**src/rtl/uart_loader.sv**
```systemverilog
// uart_loader: UART 8N1 frame receiver that writes a length-prefixed word image into data memory.
module uart_loader #(
    parameter int DW      = 16,
    parameter int AW      = 16,
    parameter int DP      = 1024,
    parameter int CLK_DIV = 868
) (
    input  logic          clk,
    input  logic          rst,
    input  logic          rx,
    output logic [AW-1:0] mem_addr,
    output logic [DW-1:0] mem_din,
    output logic          mem_we,
    output logic          cpu_hold,
    output logic          load_done,
    output logic          err
);
    typedef enum logic [1:0] {RX_IDLE, RX_START, RX_DATA, RX_STOP} rx_t;
    typedef enum logic [2:0] {F_HDR, F_LENH, F_LENL, F_WHI, F_WLO} fr_t;
    localparam int BW = $clog2(CLK_DIV);
    localparam logic [BW-1:0] L_FULL = BW'(CLK_DIV - 1);
    localparam logic [BW-1:0] L_HALF = BW'(CLK_DIV / 2 - 1);
    logic          r_rx_meta, r_rx_sync;
    rx_t           r_rx_st;
    logic [BW-1:0] r_baud;
    logic [2:0]    r_bit;
    logic [7:0]    r_shift, r_byte;
    logic          r_byte_valid, r_frm_err;
    fr_t           r_fs;
    logic [15:0]   r_len, r_idx;
    logic [7:0]    r_hi;
    logic [15:0]   w_len, w_idx_nx;
    assign w_len    = {r_len[15:8], r_byte};
    assign w_idx_nx = r_idx + 16'd1;
    // Byte receiver: start bit re-checked at mid-bit, data and stop sampled at bit centres.
    always_ff @(posedge clk) begin
        if (rst) begin
            r_rx_meta    <= 1'b1;
            r_rx_sync    <= 1'b1;
            r_rx_st      <= RX_IDLE;
            r_baud       <= '0;
            r_bit        <= '0;
            r_shift      <= '0;
            r_byte       <= '0;
            r_byte_valid <= 1'b0;
            r_frm_err    <= 1'b0;
        end else begin
            r_rx_meta    <= rx;
            r_rx_sync    <= r_rx_meta;
            r_byte_valid <= 1'b0;
            r_frm_err    <= 1'b0;
            case (r_rx_st)
                RX_IDLE: begin
                    r_baud <= '0;
                    if (!r_rx_sync) r_rx_st <= RX_START;
                end
                RX_START: begin
                    if (r_baud == L_HALF) begin
                        r_baud  <= '0;
                        r_bit   <= '0;
                        r_rx_st <= r_rx_sync ? RX_IDLE : RX_DATA;
                    end else r_baud <= r_baud + 1'b1;
                end
                RX_DATA: begin
                    if (r_baud == L_FULL) begin
                        r_baud  <= '0;
                        r_shift <= {r_rx_sync, r_shift[7:1]};
                        r_bit   <= r_bit + 3'd1;
                        if (r_bit == 3'd7) r_rx_st <= RX_STOP;
                    end else r_baud <= r_baud + 1'b1;
                end
                RX_STOP: begin
                    if (r_baud == L_FULL) begin
                        r_baud       <= '0;
                        r_byte       <= r_shift;
                        r_byte_valid <= r_rx_sync;
                        r_frm_err    <= !r_rx_sync;
                        r_rx_st      <= RX_IDLE;
                    end else r_baud <= r_baud + 1'b1;
                end
                default: r_rx_st <= RX_IDLE;
            endcase
        end
    end
    always_ff @(posedge clk) begin
        if (rst) begin
            r_fs      <= F_HDR;
            r_len     <= '0;
            r_idx     <= '0;
            r_hi      <= '0;
            mem_addr  <= '0;
            mem_din   <= '0;
            mem_we    <= 1'b0;
            cpu_hold  <= 1'b0;
            load_done <= 1'b0;
            err       <= 1'b0;
        end else begin
            mem_we <= 1'b0;
            err    <= 1'b0;
            if (r_frm_err) begin
                err <= 1'b1;
                if (r_fs != F_HDR) begin
                    cpu_hold <= 1'b0;
                    r_fs     <= F_HDR;
                end
            end else if (r_byte_valid) begin
                case (r_fs)
                    F_HDR: begin
                        if (r_byte == 8'hA5) begin
                            r_fs      <= F_LENH;
                            cpu_hold  <= 1'b1;
                            load_done <= 1'b0;
                        end
                    end
                    F_LENH: begin
                        r_len[15:8] <= r_byte;
                        r_fs        <= F_LENL;
                    end
                    F_LENL: begin
                        r_len[7:0] <= r_byte;
                        if (w_len == 16'd0) begin
                            load_done <= 1'b1;
                            cpu_hold  <= 1'b0;
                            r_fs      <= F_HDR;
                        end else if ({16'd0, w_len} > DP) begin
                            err      <= 1'b1;
                            cpu_hold <= 1'b0;
                            r_fs     <= F_HDR;
                        end else begin
                            r_idx <= '0;
                            r_fs  <= F_WHI;
                        end
                    end
                    F_WHI: begin
                        r_hi <= r_byte;
                        r_fs <= F_WLO;
                    end
                    F_WLO: begin
                        mem_we   <= 1'b1;
                        mem_addr <= AW'(r_idx);
                        mem_din  <= DW'({r_hi, r_byte});
                        r_idx    <= w_idx_nx;
                        if (w_idx_nx == r_len) begin
                            load_done <= 1'b1;
                            cpu_hold  <= 1'b0;
                            r_fs      <= F_HDR;
                        end else r_fs <= F_WHI;
                    end
                    default: r_fs <= F_HDR;
                endcase
            end
        end
    end
endmodule

```
**config.mk**
```make
export PLATFORM = ihp-sg13g2
export DESIGN_NAME = uart_loader
export DESIGN_NICKNAME = d
export VERILOG_FILES = /design/src/rtl/uart_loader.sv
export SDC_FILE = /design/constraint.sdc
export NUM_CORES = 1
export LEC_CHECK = 0
export ABC_AREA = 1
export ABC_CLOCK_PERIOD_IN_PS = 4400
export BUFFER_PORTS_ARGS = -buffer_cell sg13g2_buf_4
export CAP_MARGIN = 0
export CORE_MARGIN = 20
export CORE_UTILIZATION = 50
export DETAILED_ROUTE_END_ITERATION = 16
export PLACE_DENSITY = 0.78
export SETUP_SLACK_MARGIN = 0.15
export SYNTH_ARGS = -nofsm -noshare
export SYNTH_HDL_FRONTEND = slang
export SYNTH_SLANG_ARGS = --single-unit
export TNS_END_PERCENT = 100
```
**constraint.sdc**
```tcl
create_clock -name clk -period 4.4 [get_ports clk]
set_input_delay 0.44 -clock clk [delete_from_list [all_inputs] [get_ports clk]]
set_output_delay 0.44 -clock clk [all_outputs]
set_load 0.02 [all_outputs]
```
== Word level (Yosys, flattened, before mapping) ==
Cells that the tools add are included.
Operators by class
  add/subtract/negate cells: 3
  magnitude comparators: 1
  eq/ne operators: 26
  muxes and demuxes: 42
  bitwise gates (word level): 4
  reduce and logical (&&, ||, !) cells: 25
Operator list (count)
  16-bit two-way mux: 2
  16-bit case mux with 2 select lines: 1
  10-bit case mux with 3 select lines: 1
  10-bit two-way mux: 2
  2-bit inequality test, second input constant: 10
  2-bit two-way mux: 9
  3-bit two-way mux: 6
  3-bit AND reduction: 6
  16-bit by 1-bit adder with 16-bit output, second input constant: 1
  16-bit == test: 1
  16-bit by 11-bit > comparator with 1-bit output, second input constant: 1
  16-bit zero test: 1
  1-bit two-way mux: 16
  3-bit case mux with 5 select lines: 1
  6-bit AND reduction: 2
  10-bit by 1-bit adder with 10-bit output, second input constant: 1
  10-bit == test, second input constant: 1
  10-bit by 9-bit == test with 1-bit output, second input constant: 1
  5-bit AND reduction: 2
  8-bit == test, second input constant: 1
  2-bit case mux with 4 select lines: 1
  3-bit by 2-bit == test with 1-bit output, second input constant: 2
  3-bit == test, second input constant: 2
  3-bit inequality test, second input constant: 2
  18 further kinds: 28
Storage, ports and cells
  register bits after elaboration: 114
  input bits: 3
  output and inout port bits: 36
  word-level logic and storage cells: 121

== Depth between registers and ports, before layout ==
Gate-level depths: netlist of run 1.
  word-level depth: 6
  gate-level depth with buffers: 24
  depth with buffers taken out: 23

== Least setup slack after synthesis of run 1 ==
OpenSTA, ideal clock, no wires.
  path kind: reg2reg
  start: reg r_idx[1]
  end: reg cpu_hold
  setup time: 0.119 ns
  arrival time: 1.798 ns
  required time: 4.281 ns
  setup slack: 2.483 ns
  stages on the path, launching flop included: 19
  clock period less this slack: 1.917 ns
  path through: dfrbpq_1 -> buf_8 -> nand3_1 -> nor3_2 -> nand4_1 -> nor3_2 -> nand3_1 -> nor2_1 -> nand2_1 -> nand2_2 -> xnor2_1 -> nor2b_1 -> nand3_1 -> nand2_2 -> nand3_1 -> nand2_2 -> nand2_2 -> nand2b_2 -> nor2b_2
Between the ends
  cells in the longest elaborated chain, start to end: 4
Ends and longest elaborated chain
  from (decl): line 30  | logic [15:0] r_len, r_idx;
  from (signal assigned): line 142  | r_idx <= w_idx_nx;
  16-bit by 1-bit adder with 16-bit output: line 34  | assign w_idx_nx = r_idx + 16'd1;
  16-bit == test: line 143  | if (w_idx_nx == r_len) begin
  3-bit inequality test (no line)
  6-bit AND reduction (no line)
  to (signal assigned): line 94  | cpu_hold <= 1'b0;
  to (signal assigned): line 127  | cpu_hold <= 1'b0;
  to (signal assigned): line 145  | cpu_hold <= 1'b0;
  to (decl): line 14  | output logic cpu_hold,
Every way passes these cells.
A chain may end at the register's enable or synchronous reset.

== Worst setup path after layout of run 1 ==
  start: reg r_idx[0]
  end: reg cpu_hold
Same word-level chain as after synthesis.

==> results of run 1 <==
-- worst min path at each step --
stage / startpoint / end / cells past startpoint
2_1_floorplan: r_rx_meta / r_rx_sync / 1
3_3_place_gp: r_rx_meta / r_rx_sync / 1
3_5_place_dp: r_baud[0] / r_baud[0] / 1
4_1_cts: rx / r_rx_meta / 2
5_1_grt: rst / r_idx[5] / 2
6_report: rx / r_rx_meta / 2
-- synth_stat cells (5+ instances only) --
library cell and count:
a21oi_1 83, a22oi_1 14, buf_1 36, dfrbpq_1 114, inv_1 96, nand2_1 76
nand2_2 5, nand2b_1 7, nand3_1 22, nand4_1 7, nor2_1 45, nor3_1 25
o21ai_1 74, xnor2_1 14
-- where the power goes --
group,total (mW),internal (mW),switching [mW]
Clock,1.51,1.08,0.423
Combinational,0.0575,0.0152,0.0423
Sequential,1.42,1.41,0.00461
-- routing by layer --
layer,wire length [µm],vias to the layer above,track usage,share of wire
Metal5,0,-,0,0
Metal4,1000,0,0.00163,0.056
Metal1,-,2501,-,-
Metal2,10100,2035,0.209,0.56
Metal3,6850,148,0.104,0.38
-- through the flow --
stage	std cells	cell area [µm²]	power (mW)
after global routing	858	12900	3.06
after detailed placement	795	11300	1.48
after CTS	858	12900	3.00
after floorplan	757	10800	1.47
final	858	12900	2.98
after global placement	795	11300	1.48
-- area by class of cell --
| cell class | count | area (µm²) |
|---|---|---|
| clock buffer | 49 | 1500 |
| clock inverter | 14 | 76.2 |
| fill | 883 | 6300 |
| inverter | 97 | 530 |
| multi-input combinational | 393 | 3550 |
| sequential | 114 | 5580 |
| tie | 114 | 827 |
| timing repair buffer | 77 | 835 |
-- flip-flops by register name, summed over array words and instances, names as in the netlist, 2 cells and up --
signal    count
mem_addr     16
mem_din      16
r_idx        16
r_len        16
r_baud       10
r_byte        8
r_hi          8
r_shift       8
r_bit         3
r_fs          3
r_rx_st       2
-- logic make-up (layout without fill, tap and decap cells) --
| group | Yosys count | count (layout) |
|---|---|---|
| and+or+nand+nor | 200 | 200 |
| AOI/OAI and AO/OA | 177 | 177 |
| buffers and inverters | 136 | 237 |
| DFF | 114 | 114 |
| xor gates and xnor gates | 16 | 16 |
| other | 1 | 114 |
-- critical path, stage by stage (launching register included) --
cell	delay (ns)
dfrbpq_1	0.27
nand3_1	0.20
nor3_2	0.14
nand4_1	0.24
nor3_2	0.21
nand3_1	0.20
nor2_1	0.11
nand2_1	0.10
nand2_1	0.06
nand2_1	0.09
xnor2_1	0.09
nand3_1	0.13
nand2_2	0.07
nand3_1	0.12
nand2_2	0.06
nand2_2	0.05
nand2b_2	0.03
nor2b_2	0.09
==> tab_implementation.tex, run 1 <==
\begin{tabular}{lr}
\hline
Metric & Value \\
\hline
\multicolumn{2}{l}{\textbf{Status}} \\
Run status & finished, violations left \\
Failing checks & max-fanout violations \\
\multicolumn{2}{l}{\textbf{Setup path}} \\
Worst reg2reg endpoint & cpu\_hold \\
Type of destination of the critical path & flip-flop \\
Capture point of the critical path & cpu\_hold \\
Critical path required time & 4.64 ns \\
Startpoint types & flip-flop \\
Origin of the critical flop-to-flop path & r\_idx[0] \\
R2R cell count & 17 \\
Worst Setup Path Type & reg -> reg \\
Worst Setup SP & r\_idx[0] \\
Setup slack of the worst register-to-register path & 2.04 ns \\
Biggest fanout along the worst timing path & 8 \\
Arrival time of the worst setup path & 2.60 ns \\
\multicolumn{2}{l}{\textbf{Power and ir drop}} \\
Ratio of total power to cell area & 231 nW/µm² \\
Leakage power & 489 nW \\
Max rail drop VDD & 3.82 mV \\
\multicolumn{2}{l}{\textbf{Finish}} \\
Top library cells by usage in the layout, fill and taps aside & 114 x dfrbpq\_1, 114 x tiehi, 110 x inv\_1, 83 x a21oi\_1, 76 x nand2\_1 \\
Fraction of final layout cells with drive strength greater than 1 & 0.114 \\
Share of the core filled with cells in the final layout & 0.672 \\
Post-layout nets & 849 \\
Post-synthesis to final-layout area growth & 29.2\% \\
Diode count & 0 \\
\multicolumn{2}{l}{\textbf{Synthesis}} \\
Post-synthesis mux area share & 0 \\
Synthesis warning total & 1 \\
Dominant combinational cell family by area after synthesis & simple AND/OR/NAND/NOR gates \\
Xor and xnor fraction of the mapped netlist area & 0.0233 \\
Synthesized-area fraction occupied by ao, oa, aoi and oai cells & 0.166 \\
Simple-gate portion of the synthesized area & 0.166 \\
Share of synthesized area occupied by flip-flops and latches & 0.559 \\
Area share of the largest cell type after synthesis & 0.559 \\
Mean Syn Cell Area & 15.5 µm² \\
Area leader, netlist & dfrbpq\_1 \\
Unique masters post-synth & 28 \\
Mapped cell area & 9990 µm² \\
Synthesized netlist cell count & 644 \\
Most area-consuming cells after synthesis & dfrbpq\_1 56\%, a21oi\_1 7.5\%, o21ai\_1 6.7\% \\
Primary FF master, synth & dfrbpq\_1 \\
Synthesized flop and latch total & 114 \\
\multicolumn{2}{l}{\textbf{Floorplanning}} \\
\# Taps & 0 \\
DIE WIDTH & 181 µm \\
Count of standard-cell rows & 36 \\
\# IOs & 39 \\
Chip height & 181 µm \\
Floorplan die area & 32900 µm² \\
Effective utilization at floorplan & 0.520 \\
Core footprint & 19200 µm² \\
\multicolumn{2}{l}{\textbf{Timing}} \\
Slew Limit Fails & 0 \\
Tcrit/Tclk final & 0.537 \\
Number of max-fanout violations in the final report & 1 \\
Worst Slack Setup Final & 2.04 ns \\
Relative max-transition margin & 0.825 \\
Setup tns final & 0 ns \\
Final setup skew & 0.00859 ns \\
Fmax & 423 MHz \\
Slew at the pin closest to its max-slew limit & 0.438 ns \\
Final count of negative-setup-slack endpoints & 0 \\
Hold Worst Slack & 0.246 ns \\
Clock period minus worst slack & 2.36 ns \\
Setup repair after global routing missed its margin & false \\
Final Hold Vio Count & 0 \\
\multicolumn{2}{l}{\textbf{Route}} \\
Number of nets with antenna violations after routing & 0 \\
Residual DRC & 0 \\
First-pass DRT Iterations & 4 \\
Vias per cell & 5.46 \\
Total length of routed wires & 18000 µm \\
Wire length per cell & 21.0 µm \\
Total vias in the final route & 4684 \\
Number of DRC markers after the initial detailed-route iteration & 360 \\
\multicolumn{2}{l}{\textbf{CTS}} \\
Number of buffers created by CTS & 49 \\
TritonCTS clock tree & done \\
Number of hold buffers added after cts & 0 \\
CTS-repair resized insts & 0 \\
Worst-path clk slew & 0.02 ns \\
Setup Buffers After CTS & 0 \\
Clock tree buffer depth & 3 \\
H-tree levels & 5 \\
Worst-Skew Late Latency & 0.37 ns \\
Cell chosen for the clock root & buf\_8 \\
CTS sink count & 114 \\
\multicolumn{2}{l}{\textbf{Place}} \\
Count of port buffers added during placement & 38 \\
Final Wtd Congestion & 0.470 \\
Dpl ws & 2.07 ns \\
DPL Wire Length & 13000 µm \\
\multicolumn{2}{l}{\textbf{Global route}} \\
Maximum number of pins on one net before global-route repair & 17 \\
Overall fraction of global-route tracks in use & 0.0755 \\
Final global-route overflow total & 0 \\
Vias in the first global route & 4748 \\
Wire length of the first global-routing pass & 29300 µm \\
Number of antenna violations at the first check in global routing & 0 \\
\multicolumn{2}{l}{\textbf{Min path}} \\
Hold Crit Class & in -> reg \\
\multicolumn{2}{l}{\textbf{Run}} \\
Max-cap viol count & 0 \\
\hline
\end{tabular}
No activity file was read; power rests on OpenSTA's default activity.
==> inputs of run 2 (changes only) <==
--- a/config.mk
+++ b/config.mk
@@ -6,7 +6,7 @@
 export NUM_CORES = 1
 export LEC_CHECK = 0
 export ABC_AREA = 1
-export ABC_CLOCK_PERIOD_IN_PS = 4400
+export ABC_CLOCK_PERIOD_IN_PS = 2400
 export BUFFER_PORTS_ARGS = -buffer_cell sg13g2_buf_4
 export CAP_MARGIN = 0
 export CORE_MARGIN = 20
==> constraint.sdc (replaced) <==
create_clock -name clk -period 2.4 [get_ports clk]
set_input_delay 0.24 -clock clk [delete_from_list [all_inputs] [get_ports clk]]
set_output_delay 0.24 -clock clk [all_outputs]
set_load 0.02 [all_outputs]
==> tab_implementation.tex, run 2 (same netlist as run 1, synthesis figures left out) <==
\begin{tabular}{lr}
\hline
Metric & Value \\
\hline
\multicolumn{2}{l}{\textbf{Status}} \\
Run status & finished, violations left \\
Failing checks & max-fanout violations \\
\multicolumn{2}{l}{\textbf{Timing}} \\
Hold Worst Slack & 0.0381 ns (-0.208 ns) \\
Slew Limit Fails & 0 (unchanged) \\
Final count of negative-setup-slack endpoints & 0 (unchanged) \\
Tcrit/Tclk final & 0.894 (+0.357) \\
Clock period minus worst slack & 2.15 ns (-0.217 ns) \\
Final setup skew & 0.00920 ns (+0.000615 ns) \\
Relative max-transition margin & 0.803 (-0.0222) \\
Setup repair after global routing missed its margin & true \\
Number of max-fanout violations in the final report & 1 (unchanged) \\
Slew at the pin closest to its max-slew limit & 0.494 ns (+0.0558 ns) \\
Setup tns final & 0 ns (unchanged) \\
Final Hold Vio Count & 0 (unchanged) \\
Fmax & 466 MHz (+10\%) \\
\multicolumn{2}{l}{\textbf{Setup path}} \\
Arrival time of the worst setup path & 2.39 ns (-0.21 ns) \\
Type of destination of the critical path & flip-flop \\
Critical path required time & 2.64 ns (-2.00 ns) \\
Startpoint types & flip-flop \\
R2R cell count & 17 (unchanged) \\
Setup slack of the worst register-to-register path & 0.25 ns (-1.78 ns) \\
Origin of the critical flop-to-flop path & r\_idx[0] \\
Biggest fanout along the worst timing path & 5 (-3) \\
Worst Setup Path Type & reg -> reg \\
Worst reg2reg endpoint & cpu\_hold \\
\multicolumn{2}{l}{\textbf{Floorplanning}} \\
Count of standard-cell rows & 36 (unchanged) \\
Core footprint & 19200 µm² (unchanged) \\
\# IOs & 39 (unchanged) \\
Chip height & 181 µm (unchanged) \\
\# Taps & 0 (unchanged) \\
Floorplan die area & 32900 µm² (unchanged) \\
Effective utilization at floorplan & 0.520 (unchanged) \\
DIE WIDTH & 181 µm (unchanged) \\
\multicolumn{2}{l}{\textbf{Route}} \\
Total vias in the final route & 4917 (+5.0\%) \\
Number of nets with antenna violations after routing & 0 (unchanged) \\
Wire length per cell & 21.4 µm (+2.2\%) \\
Residual DRC & 0 (unchanged) \\
Total length of routed wires & 18700 µm (+4.0\%) \\
First-pass DRT Iterations & 4 (unchanged) \\
Number of DRC markers after the initial detailed-route iteration & 300 (-17\%) \\
Vias per cell & 5.63 (+3.2\%) \\
\multicolumn{2}{l}{\textbf{Finish}} \\
Top library cells by usage in the layout, fill and taps aside & 114 x tiehi, 111 x dfrbpq\_1, 110 x inv\_1, 83 x a21oi\_1, 74 x o21ai\_1 \\
Post-layout nets & 864 (+1.8\%) \\
Diode count & 0 (unchanged) \\
Post-synthesis to final-layout area growth & 30.7\% \\
Most common cell after layout, fill and taps aside & tiehi \\
Fraction of final layout cells with drive strength greater than 1 & 0.127 (+0.0129) \\
\multicolumn{2}{l}{\textbf{CTS}} \\
Worst-path clk slew & 0.02 ns (about the same) \\
TritonCTS clock tree & done \\
Number of buffers created by CTS & 49 (unchanged) \\
Worst-Skew Late Latency & 0.37 ns (about the same) \\
H-tree levels & 5 (unchanged) \\
Cell chosen for the clock root & buf\_8 \\
Number of hold buffers added after cts & 0 (unchanged) \\
CTS sink count & 114 (unchanged) \\
Clock tree buffer depth & 3 (unchanged) \\
\multicolumn{2}{l}{\textbf{Min path}} \\
Hold endpoint & r\_rx\_meta \\
Worst hold path cell count & 2 (unchanged) \\
Hold Crit Class & in -> reg \\
Worst Min Path Start & rx \\
\multicolumn{2}{l}{\textbf{Run}} \\
Max-cap viol count & 0 (unchanged) \\
\multicolumn{2}{l}{\textbf{Global route}} \\
Wire length of the first global-routing pass & 29500 µm (+0.39\%) \\
Maximum number of pins on one net before global-route repair & 17 (unchanged) \\
Vias in the first global route & 4691 (-1.2\%) \\
Overall fraction of global-route tracks in use & 0.0760 (+0.000473) \\
Number of antenna violations at the first check in global routing & 0 (unchanged) \\
Final global-route overflow total & 0 (unchanged) \\
\multicolumn{2}{l}{\textbf{Place}} \\
Final Wtd Congestion & 0.464 (-1.2\%) \\
DPL Wire Length & 13200 µm (+0.95\%) \\
Count of port buffers added during placement & 38 (unchanged) \\
\multicolumn{2}{l}{\textbf{Power and ir drop}} \\
Max rail drop VDD & 5.68 mV (+49\%) \\
Ratio of total power to cell area & 419 nW/µm² (+81\%) \\
Sum of internal, switching and leakage power & 5.47 mW (+83\%) \\
Leakage power & 478 nW (-2.3\%) \\
\hline
\end{tabular}
[run 2: changes by cell type in the layout (fill, tap and decap cells not counted)]
cell	change
buf_4	+1
nor2_2	+1
nand2_1	-7
buf_1	+13
buf_2	+1
nor2_1	-1
nand2_2	+7
dfrbpq_1	-3
dfrbpq_2	+3
[run 2: what timing repair did]
item / 4_1_cts / 5_1_grt
setup endpoints to repair: 0 / 4
gates resized for setup: 0 / 12
setup buffers: 0 / 15
[run 2: report_power, final]
group          switching [mW]  internal (mW)
combinational          0.0780         0.0277
clock                   0.770           1.99
sequential            0.00891           2.59
[run 2: critical path: stages, from the launching register on]
cell      delay [ns]
dfrbpq_2        0.19
nand3_1         0.13
nor3_2          0.15
nand4_1         0.20
nor3_2          0.21
nand4_1         0.25
nand2_1         0.11
nand2_2         0.07
nand2_2         0.03
nand3_1         0.08
nor2b_1         0.08
nand3_1         0.13
nand2_2         0.06
nand3_1         0.10
nand2_2         0.06
nand2_2         0.05
nand2b_2        0.03
nor2b_2         0.09
[run 2: metrics by stage]
stage | cell area [µm²] | setup WS (ns) | cells | util
floorplan | 10800 | 0.483 | 757 | -
global placement | 11300 | 0.334 | 795 | 0.590
detailed placement | 11300 | 0.182 | 795 | 0.590
CTS | 12900 | 0.152 | 858 | 0.672
global route | 13100 | 0.0853 | 873 | 0.680
finish | 13100 | 0.253 | 873 | 0.680
[run 2: final cells by class]
cell class | count | area, µm²
fillers | 889 | 6150
flip-flops and latches | 114 | 5590
multi-input cells | 393 | 3580
clock buffers | 49 | 1500
repair buffers | 92 | 953
tie cells | 114 | 827
inverters | 97 | 530
clock inverters | 14 | 76.2
[run 2: worst max path at each step]
stage                     startpoint       end  slack, ns  cells after the start
after floorplan             r_idx[1]  cpu_hold       0.48                     18
after global routing        r_idx[0]  cpu_hold       0.09                     17
after detailed placement    r_idx[0]  cpu_hold       0.18                     17
after CTS                   r_idx[0]  cpu_hold       0.15                     17
final                       r_idx[0]  cpu_hold       0.25                     17
after global placement      r_idx[0]  cpu_hold       0.33                     17
[run 2: metal layers]
metal | wire, µm | global-route usage | part of all wire | vias to the layer above
Metal5 | 0 | 0 | 0 | -
Metal4 | 1220 | 0.00366 | 0.065 | 0
Metal3 | 7130 | 0.108 | 0.38 | 200
Metal2 | 10400 | 0.205 | 0.55 | 2174
Metal1 | - | - | - | 2543
